## src/rtl/magcmp_seq.sv

```systemverilog
// Sequential magnitude comparator: walks the latched operands one SLICE-bit slice per cycle,
// MSB slice first, terminating early on the first differing slice and falling back to cas_in.
module magcmp_seq #(
   parameter int WIDTH = 16,
   parameter int SLICE = 4
) (
   input  logic             clk,
   input  logic             rst,
   input  logic             start,
   input  logic [WIDTH-1:0] a,
   input  logic [WIDTH-1:0] b,
   input  logic             signed_mode,
   input  logic [2:0]       cas_in,
   output logic [2:0]       y,
   output logic             busy,
   output logic             done
);

   localparam int NS = WIDTH / SLICE;
   localparam int IW = (NS > 1) ? $clog2(NS) : 1;

   typedef enum logic {IDLE, CMP} state_t;

   state_t           state, state_n;
   logic [WIDTH-1:0] a_r, b_r;
   logic             sm_r;
   logic [2:0]       cas_r;
   logic [IW-1:0]    idx, idx_n;
   logic [2:0]       y_n;
   logic             done_n;
   logic             load;
   logic [SLICE-1:0] a_sl, b_sl;
   logic [2:0]       cas_res;

   // Slice under test; in signed mode the sign bit is inverted so an unsigned compare orders correctly
   always_comb begin
      a_sl = '0;
      b_sl = '0;
      for (int unsigned s = 0; s < NS; s++) begin
         if (idx == IW'(s)) begin
            a_sl = a_r[s*SLICE +: SLICE];
            b_sl = b_r[s*SLICE +: SLICE];
         end
      end
      if (sm_r && (idx == IW'(NS-1))) begin
         a_sl[SLICE-1] = ~a_sl[SLICE-1];
         b_sl[SLICE-1] = ~b_sl[SLICE-1];
      end
   end

   always_comb begin
      cas_res = 3'b010;
      if (!cas_r[1]) begin
         case ({cas_r[2], cas_r[0]})
            2'b10:   cas_res = 3'b100;
            2'b01:   cas_res = 3'b001;
            2'b11:   cas_res = 3'b000;
            default: cas_res = 3'b101;
         endcase
      end
   end

   always_comb begin
      state_n = state;
      idx_n   = idx;
      y_n     = y;
      done_n  = 1'b0;
      load    = 1'b0;
      case (state)
         IDLE: begin
            if (start) begin
               load    = 1'b1;
               idx_n   = IW'(NS-1);
               state_n = CMP;
            end
         end
         CMP: begin
            if (a_sl > b_sl) begin
               y_n     = 3'b100;
               done_n  = 1'b1;
               state_n = IDLE;
            end else if (a_sl < b_sl) begin
               y_n     = 3'b001;
               done_n  = 1'b1;
               state_n = IDLE;
            end else if (idx == '0) begin
               y_n     = cas_res;
               done_n  = 1'b1;
               state_n = IDLE;
            end else begin
               idx_n = idx - IW'(1);
            end
         end
         default: state_n = IDLE;
      endcase
   end

   always_ff @(posedge clk) begin
      if (rst) begin
         state <= IDLE;
         idx   <= IW'(NS-1);
         y     <= '0;
         done  <= 1'b0;
         a_r   <= '0;
         b_r   <= '0;
         sm_r  <= 1'b0;
         cas_r <= '0;
      end else begin
         state <= state_n;
         idx   <= idx_n;
         y     <= y_n;
         done  <= done_n;
         if (load) begin
            a_r   <= a;
            b_r   <= b;
            sm_r  <= signed_mode;
            cas_r <= cas_in;
         end
      end
   end

   assign busy = (state == CMP);

endmodule
```

## config.mk

```make
export PLATFORM = ihp-sg13g2
export DESIGN_NAME = magcmp_seq
export DESIGN_NICKNAME = d
export VERILOG_FILES = /design/src/rtl/magcmp_seq.sv
export SDC_FILE = /design/constraint.sdc
export NUM_CORES = 1
export LEC_CHECK = 0
export ABC_AREA = 0
export BUFFER_PORTS_ARGS = -buffer_cell sg13g2_buf_2
export CORE_UTILIZATION = 40
export CTS_BUF_LIST = sg13g2_buf_4 sg13g2_buf_8 sg13g2_buf_16
export DETAILED_ROUTE_END_ITERATION = 8
export SYNTH_ARGS = -nofsm -noshare
export SYNTH_HDL_FRONTEND = slang
export SYNTH_SLANG_ARGS = --single-unit
```

## constraint.sdc

```tcl
create_clock -name clk -period 3.6 [get_ports clk]
set_input_delay 0.18 -clock clk [delete_from_list [all_inputs] [get_ports clk]]
set_output_delay 0.18 -clock clk [all_outputs]
set_load 0.005 [all_outputs]
```

=== Word-level counts from Yosys, hierarchy flattened ===
Cells that the tools add are included.

* Flip-flop bits (word level): 43
* Output and inout port bits: 5
* Input bits: 39

* Magnitude comparators: 2
* Bitwise operators: 3
* Equality and inequality tests: 10
* Muxes and demuxes: 29
* Reductions and logical operators: 6
* Add/sub/neg operators: 1

{| class="wikitable"
|+ Operators by type and width
! kind !! number
|-
| two-way mux 4 bit || 8
|-
| two-way mux 3 bit || 4
|-
| two-way mux 1 bit || 10
|-
| case mux 3 bit (3 select lines) || 1
|-
| equality test 2 bit, second input constant || 4
|-
| two-way mux 2 bit || 4
|-
| != test 2 bit, second input constant || 4
|-
| equality test 2 x 1 -> 1 bit, second input constant || 2
|-
| > comparator 4 bit || 1
|-
| less-than comparator 4 bit || 1
|-
| case mux 2 bit (2 select lines) || 1
|-
| AND reduction 4 bit || 1
|-
| inverter 1 bit || 3
|-
| nonzero test 3 bit || 1
|-
| logical NOT 2 bit || 1
|-
| case mux 1 bit (2 select lines) || 1
|-
| AND reduction 2 bit || 1
|-
| OR reduction 2 bit || 1
|-
| subtractor 2 x 1 -> 2 bit, second input constant || 1
|-
| logical AND 1 bit || 1
|}

=== Depth between registers and ports, before layout ===
Gate-level depths: netlist of run 1.

* Depth after elaboration: 11
* Mapped depth: 8
* Depth with buffers taken out: 6

=== Least setup slack after synthesis of run 1 ===
OpenSTA, ideal clock, no wires.

* Path kind: flip-flop to flip-flop
* Start: register idx[0]
* End: register idx[0]
* Arrival time: 1.302 ns
* Cell stages (with the launch flop): 8
* Path slack: 2.177 ns
* Required time: 3.479 ns
* Library setup time: 0.121 ns
* Period minus slack after synthesis: 1.423 ns
* Cells stage by stage: dfrbpq_1 buf_16 mux4_1 xor2_1 or4_1 or2_2 mux2_1 or3_1

* Word-level cells in the longest chain between the ends: 10
* Elaborated cells between the ends (all ways): 28
* Classes of those cells: add/sub (1); order compare (2); eq/ne (6); mux (14); bitwise (2); reduce/logical (3)

{| class="wikitable"
|+ RTL lines
! element !! line !! source
|-
| from (decl) || 28 || <nowiki>logic [IW-1:0] idx, idx_n;</nowiki>
|-
| from (signal assigned) || 101 || <nowiki>idx <= IW'(NS-1);</nowiki>
|-
| from (signal assigned) || 110 || <nowiki>idx <= idx_n;</nowiki>
|-
| logical NOT 2 bit || 40, 86 ||
|-
| two-way mux 4 bit (4 in series) || 40 || <nowiki>if (idx == IW'(s)) begin</nowiki>
|-
| inverter 1 bit, on equally long branches || 46, 47 ||
|-
| two-way mux 1 bit || 45 || <nowiki>if (sm_r && (idx == IW'(NS-1))) begin</nowiki>
|-
| less-than comparator 4 bit or > comparator 4 bit (tied branches) || 82, 78 ||
|-
| != test 2 bit (no source line) || - ||
|-
| AND reduction 4 bit (no source line) || - ||
|}

Parallel ways exist; a longest one is shown, timed or not. The select of a mux whose other input is x is not followed.
A chain may end at the register's enable or synchronous reset.

=== Worst setup path in the final report of run 1 ===
Ends and elaborated chain as after synthesis.

==> results of run 1 <==
==> through the flow <==
| step | util, % | setup slack [ps] | std cells |
|---|---|---|---|
| after floorplan | - | 2180 | 269 |
| after CTS | 48.8 | 1640 | 328 |
| after global placement | 47.2 | 1700 | 314 |
| after detailed placement | 47.2 | 1650 | 314 |
| after global routing | 48.8 | 1520 | 328 |
| final | 48.8 | 1640 | 328 |
==> state kept, by name, indices dropped and copies added (netlist names) <==
register / flops
a_r: 16
b_r: 16
cas_r: 3
y: 3
idx: 2
busy: 1
done: 1
sm_r: 1
==> routing by layer <==
layer	global-route usage (%)	up-vias	part of all wire, %
Metal3	8.29	12	39
Metal5	0	-	0.029
Metal4	0.284	2	1.6
Metal2	14.2	707	59
Metal1	-	964	-
==> final cells by class <==
cell class / count / share of cell area, %
inverter: 2 / 0.227
sequential: 43 / 44.0
multi-input combinational: 164 / 34.9
clock buffer: 9 / 2.73
clock inverter: 5 / 0.569
timing repair buffer: 62 / 11.0
tie: 43 / 6.52
==> power by group through the flow <==
| stage | sequential [mW] | clock [mW] | combinational (mW) |
|---|---|---|---|
| 2_1_floorplan | 0.693 | 0 | 0.0732 |
| 3_3_place_gp | 0.698 | 0 | 0.0988 |
| 3_5_place_dp | 0.698 | 0 | 0.100 |
| 4_1_cts | 0.689 | 0.212 | 0.101 |
| 5_1_grt | 0.691 | 0.234 | 0.113 |
| 6_report | 0.689 | 0.206 | 0.100 |
==> worst max-delay path, stage by stage (launching register included) <==
cell      delay, ps
dfrbpq_1        240
buf_1           160
buf_1           280
mux4_1          350
xor2_1          130
or4_1           260
or2_2           170
mux2_1          130
or3_1           120
==> path summary, 6_finish.rpt <==
check,slack [ps],depth (start not counted),start,to
setup / recovery,1640,8,idx[0],idx[0]
hold / removal,100,2,rst,y[1]
setup reg to reg,1640,8,idx[0],idx[0]
hold reg to reg,300,2,y[1],y[1]
==> placed cells by master (no fill, tap or decap) <==
cell / n
o21ai_1: 6
or3_2: 1
buf_4: 9
tiehi: 43
mux4_1: 9
or2_2: 3
nand3_1: 2
a221oi_1: 1
a22oi_1: 1
nor2b_1: 7
xor2_1: 4
nor4_1: 1
or3_1: 1
nand2b_1: 6
or2_1: 1
mux2_1: 1
nand2_1: 75
or4_1: 1
dfrbpq_1: 43
buf_2: 43
buf_1: 19
a21oi_1: 40
inv_1: 7
nor2_1: 3
nand3b_1: 1
==> kinds of logic after synthesis <==
logic type / after synthesis
compound gates: 48
xor+xnor: 4
buf+inv: 19
flops: 43
mux: 10
other cells: 1
simple gates: 102
==> results.md, run 1 <==
- Status: completed
- First-pass GRT wire length: 10.9 mm
- #FFs+latches synth: 43
- DR iter-0 viols: 58
- Top FF cell, synth: dfrbpq_1
- Yosys top cell by area: dfrbpq_1
- Share of total power in the clock network: 20.7%
- Wire per inst: 20.9 um
- Worst Setup Start Kind: flip-flop
- Top post-synthesis cells by area: dfrbpq_1 52%, nand2_1 14%, a21oi_1 9.0%
- Reg area: 2110 um^2
- DRC: 0
- Final GP Congestion: 0.483
- DR WL Metal4: 112 um
- Max-fanout violation count: 0
- Simple-Gate Fraction of Synth Area: 20.1%
- Via count: 1685
- H-Tree Level Count: 3
- CTS tree: done
- Share of layout cells above drive strength 1: 17.1%
- Row count: 26
- Nets: 364
- P_leak: 330 nW
- Sequential fraction of the synthesis area: 52.3%
- CTS Buf Count: 9
- Yosys cell types: 25
- P&R area growth vs syn: 18.8%
- Final hold vios: 0
- Post-synth top area share: 52.3%
- Clock root cell: buf_4
- I/O pin count: 44
- Max rail drop VDD: 3.00 mV
- Post-cts gate resize count: 0
- Synth top cells by count: 75 x nand2_1, 43 x dfrbpq_1, 40 x a21oi_1
- Post-synthesis compound-gate area fraction: 11.0%
- Via/cell ratio: 5.14
- Hold crit path type: in -> reg
- Vias in the first global route: 1843
- Largest net degree at the start of global routing: 9
- Tcrit/Tclk final: 54.3%
- Design internal power: 0.822 mW
- Cts hold-fix bufs: 0
- Max-cap violations: 0
- Setup Buffers After CTS: 0
- Cell Area, Synth: 4030 um^2
- Routed wl Metal3: 2.69 mm
- Post-route cell area: 4790 um^2
- Worst Tran Pin Value: 284 ps
- Synth Warn #: 1
- Die height: 135 um
- Drt pass-1 iters: 4
- Comb power frac: 10.1%
- Fmax: 511 MHz
- CP Max Fanout: 6
- Total Power: 0.995 mW
- Setup_tns: 0 ps
- Slew Viols, Final: 0
- Core Box Area: 9810 um^2
- P per Cell Area: 208 nW/um^2
- Dpl hpwl: 5.49 mm
- Sequential share of power: 69.3%
- Clock Tree Buf Depth: 2
- Final setup violation count: 0
- Sw Ratio: 17.3%
- Worst path required time: 3720 ps
- Port Buf Inserts: 43
- Syn avg cell area: 17.7 um^2
- Area of the die: 18300 um^2
- Clk pin slew, worst setup/hold paths: 40 ps
- GRT Overall Usage: 5.51%
- Inserted Diodes: 0
- Chip Width: 135 um
- WHS: 104 ps
- GR Overflow Total: 0
- Fin Clk Skew: 4.58 ps
- CP Capture Type: flip-flop
- XOR/XNOR Fraction of Synth Area: 1.44%
- Area of the multi-input gates: 1670 um^2
- Min cycle time layout: 1960 ps
- Top-count cell post-synth: nand2_1
- Largest family of logic cells by synthesized area: simple AND/OR/NAND/NOR gates
- Relative slew slack: 88.7%
- # fillers: 591
- DRT antenna net count: 0
- Sink Count: 43
- Tap cells: 0
- Post-synthesis mux area share: 8.96%
- DP Area: 4630 um^2
- Initial antenna violation count: 0
- Wl on Metal2: 4.05 mm
- Switching pwr: 0.173 mW
- Initial cell density of the core: 41.1%
- WP data arrival: 2080 ps
- Total Wirelength: 6.85 mm
- RSZ-0062 raised after global routing: false
- Cells after Synth: 227
- Worst skew pair latency: 230 ps
- Critical path class: reg -> reg
No activity file was read; power rests on OpenSTA's default activity.
==> inputs of run 2 (changes only) <==
==> constraint.sdc (replaced) <==
create_clock -name clk -period 1.9 [get_ports clk]
set_input_delay 0.095 -clock clk [delete_from_list [all_inputs] [get_ports clk]]
set_output_delay 0.095 -clock clk [all_outputs]
set_load 0.005 [all_outputs]
==> results.md, run 2 (synthesized netlist as in run 1, its figures left out) <==
- Share of layout cells above drive strength 1: 17.4% (was 17.1%)
- Worst R2R End: y[2] (was idx[0])
- Final setup violation count: 0 (unchanged)
- Hold Crit Depth: 3 (was 2)
- R2r setup slk: 260 ps (was 1640 ps)
- Die height: 135 um (unchanged)
- DRT antenna net count: 0 (unchanged)
- GRT Overall Usage: 5.62% (was 5.51%)
- Min-Delay Endpoint: sm_r (was y[1])
- Inserted Diodes: 0 (unchanged)
- Post-cts gate resize count: 0 (unchanged)
- Reg area: 2110 um^2 (unchanged)
- Sink Count: 43 (unchanged)
- Sequential share of power: 68.9% (was 69.3%)
- Clock Tree Buf Depth: 2 (unchanged)
- Port Buf Inserts: 43 (unchanged)
- DR iter-0 viols: 55 (was 58)
- Sw Ratio: 17.6% (was 17.3%)
- Core Box Area: 9810 um^2 (unchanged)
- Worst Tran Pin Value: 204 ps (was 284 ps)
- # fillers: 601 (was 591)
- Largest net degree at the start of global routing: 9 (unchanged)
- Status: completed (unchanged)
- P_leak: 326 nW (was 330 nW)
- Comb power frac: 10.3% (was 10.1%)
- GR Overflow Total: 0 (unchanged)
- Fmax: 611 MHz (was 511 MHz)
- CP Max Fanout: 8 (was 6)
- Setup_tns: 0 ps (unchanged)
- P per Cell Area: 390 nW/um^2 (was 208 nW/um^2)
- Setup Buffers After CTS: 0 (unchanged)
- Switching pwr: 0.334 mW (was 0.173 mW)
- Worst Setup Start Kind: flip-flop (unchanged)
- Max-cap violations: 0 (unchanged)
- Clock root cell: buf_4 (unchanged)
- Initial antenna violation count: 0 (unchanged)
- Chip Width: 135 um (unchanged)
- H-Tree Level Count: 3 (unchanged)
- Tcrit/Tclk final: 86.1% (was 54.3%)
- Most frequent cells in the layout: 75 x nand2_1, 44 x buf_2, 43 x dfrbpq_1, 43 x tiehi, 40 x a21oi_1 (was 75 x nand2_1, 43 x dfrbpq_1, 43 x tiehi, 43 x buf_2, 40 x a21oi_1)
- HP Start: signed_mode (was rst)
- Drt pass-1 iters: 4 (unchanged)
- Wire per inst: 21.1 um (was 20.9 um)
- Vias in the first global route: 1846 (was 1843)
- Biggest regs: a_r (16), b_r (16) (unchanged)
- First-pass GRT wire length: 11.2 mm (was 10.9 mm)
- Most common cell after layout, fill and taps aside: nand2_1 (unchanged)
- Dpl hpwl: 5.70 mm (was 5.49 mm)
- Reg2reg start: idx[0] (unchanged)
- Final hold vios: 0 (unchanged)
- CTS Buf Count: 9 (unchanged)
- Relative slew slack: 91.9% (was 88.7%)
- Max rail drop VDD: 3.09 mV (was 3.00 mV)
- Initial cell density of the core: 41.1% (unchanged)
- Critical path class: reg -> reg (unchanged)
- Area of the die: 18300 um^2 (unchanged)
- Worst skew pair latency: 230 ps (about the same)
- Design internal power: 1.56 mW (was 0.822 mW)
- Cts hold-fix bufs: 1 (was 0)
- Min cycle time layout: 1640 ps (was 1960 ps)
- CTS tree: done (unchanged)
- Clk pin slew, worst setup/hold paths: 50 ps (was 40 ps)
- Hold crit path type: in -> reg (unchanged)
- Fin Clk Skew: 3.83 ps (was 4.58 ps)
- Via/cell ratio: 5.13 (was 5.14)
- Nets: 370 (was 364)
- WHS: 27.2 ps (was 104 ps)
- Final GP Congestion: 0.483 (unchanged)
- Total Wirelength: 7.03 mm (was 6.85 mm)
- Tap cells: 0 (unchanged)
- RSZ-0062 raised after global routing: false (unchanged)
- DRC: 0 (unchanged)
- Area of the multi-input gates: 1670 um^2 (unchanged)
- Via count: 1712 (was 1685)
- WP data arrival: 1750 ps (was 2080 ps)
- I/O pin count: 44 (unchanged)
- Row count: 26 (unchanged)
- R2R cell count: 7 (was 8)
- Max-fanout violation count: 0 (unchanged)
- CP Capture Type: flip-flop (unchanged)
- Slew Viols, Final: 0 (unchanged)
- Share of total power in the clock network: 20.8% (was 20.7%)
- Worst path required time: 2010 ps (was 3720 ps)
- P&R area growth vs syn: 20.6% (was 18.8%)
## run 2: cell count changes in the layout (fill, tap and decap cells not counted)
cell,before,now
buf_1,19,22
buf_2,43,44
buf_8,0,1
dlygate4sd3_1,0,1
## run 2: cell type report
class | count | area share, %
clock buffer | 9 | 2.69
clock inverter | 5 | 0.560
inverter | 2 | 0.224
multi-input combinational | 164 | 34.4
sequential | 43 | 43.4
tie | 43 | 6.43
timing repair buffer | 68 | 12.3
## run 2: power groups by stage
stage | clock, mW | combinational [mW] | sequential [mW]
floorplan | 0 | 0.139 | 1.31
global placement | 0 | 0.190 | 1.32
detailed placement | 0 | 0.194 | 1.32
CTS | 0.408 | 0.196 | 1.31
global route | 0.451 | 0.220 | 1.31
finish | 0.394 | 0.196 | 1.31
## run 2: worst max-delay path by stage
stage          startpoint     end  slack [ps]  cells past startpoint
2_1_floorplan      idx[0]  idx[0]         480                      7
3_3_place_gp       idx[0]  idx[0]         320                      7
3_5_place_dp       idx[0]  idx[0]         280                      7
4_1_cts            idx[0]    y[2]         270                      7
5_1_grt            idx[0]    y[2]         150                      7
6_report           idx[0]    y[2]         260                      7
## run 2: per-layer routing
layer,global-route usage (%),vias up,wire length [um]
Metal1,-,971,-
Metal2,15.2,733,4180
Metal3,8.15,8,2820
Metal4,0,0,33
Metal5,0,-,0
## run 2: worst max-delay path: stages (launching register included)
cell and delay, ps:
dfrbpq_1 270, buf_8 140, mux4_1 290, xor2_1 140, or4_1 260, o21ai_1 210
a22oi_1 120, a21oi_1 90
## run 2: stage by stage
| stage | std cells | utilization (%) | cell area, um^2 | setup WS [ps] | total power [mW] |
|---|---|---|---|---|---|
| 6_report | 334 | 49.5 | 4860 | 264 | 1.90 |
| 5_1_grt | 334 | 49.5 | 4860 | 150 | 1.98 |
| 4_1_cts | 334 | 49.5 | 4860 | 267 | 1.91 |
| 3_5_place_dp | 319 | 47.7 | 4680 | 283 | 1.52 |
| 3_3_place_gp | 319 | 47.7 | 4680 | 322 | 1.51 |
| 2_1_floorplan | 269 | - | 4330 | 477 | 1.45 |
==> inputs of run 3 (changes only) <==
--- a/config.mk
+++ b/config.mk
@@ -10,6 +10,7 @@
 export CORE_UTILIZATION = 40
 export CTS_BUF_LIST = sg13g2_buf_4 sg13g2_buf_8 sg13g2_buf_16
 export DETAILED_ROUTE_END_ITERATION = 8
+export HOLD_SLACK_MARGIN = 0.15
 export SYNTH_ARGS = -nofsm -noshare
 export SYNTH_HDL_FRONTEND = slang
 export SYNTH_SLANG_ARGS = --single-unit
==> constraint.sdc (replaced) <==
create_clock -name clk -period 2 [get_ports clk]
set_input_delay 0.1 -clock clk [delete_from_list [all_inputs] [get_ports clk]]
set_output_delay 0.1 -clock clk [all_outputs]
set_load 0.005 [all_outputs]
==> results.md, run 3 (synthesized netlist as in run 1, its figures left out) <==
- Status: completed (unchanged)
- P per Cell Area: 338 nW/um^2 (was 390 nW/um^2)
- Biggest regs: a_r (16), b_r (16) (unchanged)
- Final GP Congestion: 0.483 (about the same)
- Final hold vios: 0 (unchanged)
- Nets: 403 (was 370)
- Slew Viols, Final: 0 (unchanged)
- Area of the die: 18300 um^2 (unchanged)
- H-Tree Level Count: 3 (unchanged)
- Most common cell after layout, fill and taps aside: nand2_1 (unchanged)
- Max-cap violations: 0 (unchanged)
- CP top delay family: compound AO/OA/AOI/OAI gates (unchanged)
- Row count: 26 (unchanged)
- Worst skew pair latency: 230 ps (about the same)
- Fin Clk Skew: 3.85 ps (was 3.83 ps)
- Tcrit/Tclk final: 84.1% (was 86.1%)
- Critical-path top delay cell: dfrbpq_1 (was mux4_1)
- Min cycle time layout: 1680 ps (was 1640 ps)
- Post-cts gate resize count: 0 (unchanged)
- DR iter-0 viols: 68 (was 55)
- Clock root cell: buf_4 (unchanged)
- CTS Buf Count: 9 (unchanged)
- Inserted Diodes: 0 (unchanged)
- Via count: 1848 (was 1712)
- Largest net degree at the start of global routing: 9 (unchanged)
- Max rail drop VDD: 5.70 mV (was 3.09 mV)
- Cts hold-fix bufs: 37 (was 1)
- P&R area growth vs syn: 34.6% (was 20.6%)
- CTS tree: done (unchanged)
- Chip Width: 135 um (unchanged)
- Worst Setup Start Kind: flip-flop (unchanged)
- Worst path required time: 2110 ps (was 2010 ps)
- RSZ-0062 raised after global routing: false (unchanged)
- WHS: 277 ps (was 27.2 ps)
- DRT antenna net count: 0 (unchanged)
- Core Box Area: 9810 um^2 (unchanged)
- Dpl hpwl: 5.68 mm (was 5.70 mm)
- Wire per inst: 19.9 um (was 21.1 um)
- Tap cells: 0 (unchanged)
- Port Buf Inserts: 43 (unchanged)
- CP Capture Type: flip-flop (unchanged)
- CP Max Fanout: 7 (was 8)
- Clk pin slew, worst setup/hold paths: 50 ps (about the same)
- Post-route cell area: 5420 um^2 (was 4860 um^2)
- Initial cell density of the core: 41.1% (unchanged)
- DRC: 0 (unchanged)
- Largest stage delay on the critical path: 290 ps (about the same)
- Util after Layout: 55.3% (was 49.5%)
- Hold crit path type: in -> reg (unchanged)
- Die height: 135 um (unchanged)
- WP data arrival: 1790 ps (was 1750 ps)
- Share of layout cells above drive strength 1: 15.8% (was 17.4%)
- Setup Buffers After CTS: 0 (unchanged)
- I/O pin count: 44 (unchanged)
- Critical path class: reg -> reg (unchanged)
- Drt pass-1 iters: 4 (unchanged)
- Most frequent cells in the layout: 75 x nand2_1, 44 x buf_2, 43 x dfrbpq_1, 43 x tiehi, 40 x a21oi_1 (unchanged)
- Via/cell ratio: 5.04 (was 5.13)
- CP cell instances: buf_2 > mux4_1 > xor2_1 > or4_1 > o21ai_1 > a22oi_1 > a21oi_1 (was buf_8 > mux4_1 > xor2_1 > or4_1 > o21ai_1 > a22oi_1 > a21oi_1)
- Total Wirelength: 7.30 mm (was 7.03 mm)
- First-pass GRT wire length: 11.5 mm (was 11.2 mm)
- Critical path buffers and inverters: 1 (unchanged)
- Worst Tran Pin Value: 215 ps (was 204 ps)
- GR Overflow Total: 0 (unchanged)
- Vias in the first global route: 1931 (was 1846)
- DP Area: 4660 um^2 (was 4680 um^2)
- Initial antenna violation count: 0 (unchanged)
- Sink Count: 43 (unchanged)
- Max-fanout violation count: 0 (unchanged)
- GRT Overall Usage: 5.67% (was 5.62%)
- P_leak: 305 nW (was 326 nW)
- Setup_tns: 0 ps (unchanged)
- Fmax: 594 MHz (was 611 MHz)
- Clock Tree Buf Depth: 2 (unchanged)
- Relative slew slack: 91.4% (was 91.9%)
- Final setup violation count: 0 (unchanged)
run 3: final timing paths:
| kind | endpoint | startpoint | slack [ps] | depth (start not counted) |
|---|---|---|---|---|
| hold reg to reg | sm_r | sm_r | 300 | 2 |
| setup reg to reg | y[2] | idx[0] | 320 | 7 |
| setup / recovery | y[2] | idx[0] | 320 | 7 |
| hold / removal | sm_r | start | 280 | 4 |
run 3: cell type report:
class / count / area [um^2]
Clock buffer: 9 / 131
Clock inverter: 5 / 27.2
Fill cell: 544 / 4390
Inverter: 2 / 10.9
Multi-Input combinational cell: 164 / 1670
Sequential cell: 43 / 2110
Tie cell: 43 / 312
Timing Repair Buffer: 101 / 1160
run 3: worst min-delay path, stage by stage:
cell and delay, ps:
buf_2 60, nand2_1 130, nand2_1 80, a21oi_1 70
run 3: stage by stage:
stage | std cells | worst slack [ps] | power (mW)
after floorplan | 269 | 577 | 1.38
after global placement | 316 | 367 | 1.44
after detailed placement | 316 | 333 | 1.44
after CTS | 367 | 323 | 1.85
after global routing | 367 | 204 | 1.90
final | 367 | 318 | 1.83
run 3: metal layers:
layer	routed length (um)	track usage, %	vias up	part of all wire (%)
Metal1	-	-	1042	-
Metal2	4390	15.3	789	60
Metal3	2860	8.21	17	39
Metal4	45	0	0	0.62
Metal5	0	0	-	0
run 3: power by group:
part	internal, mW	switching (mW)	total, mW
Combinational	0.128	0.0993	0.227
Clock	0.173	0.192	0.365
Sequential	1.22	0.0228	1.24
Total	1.52	0.314	1.83
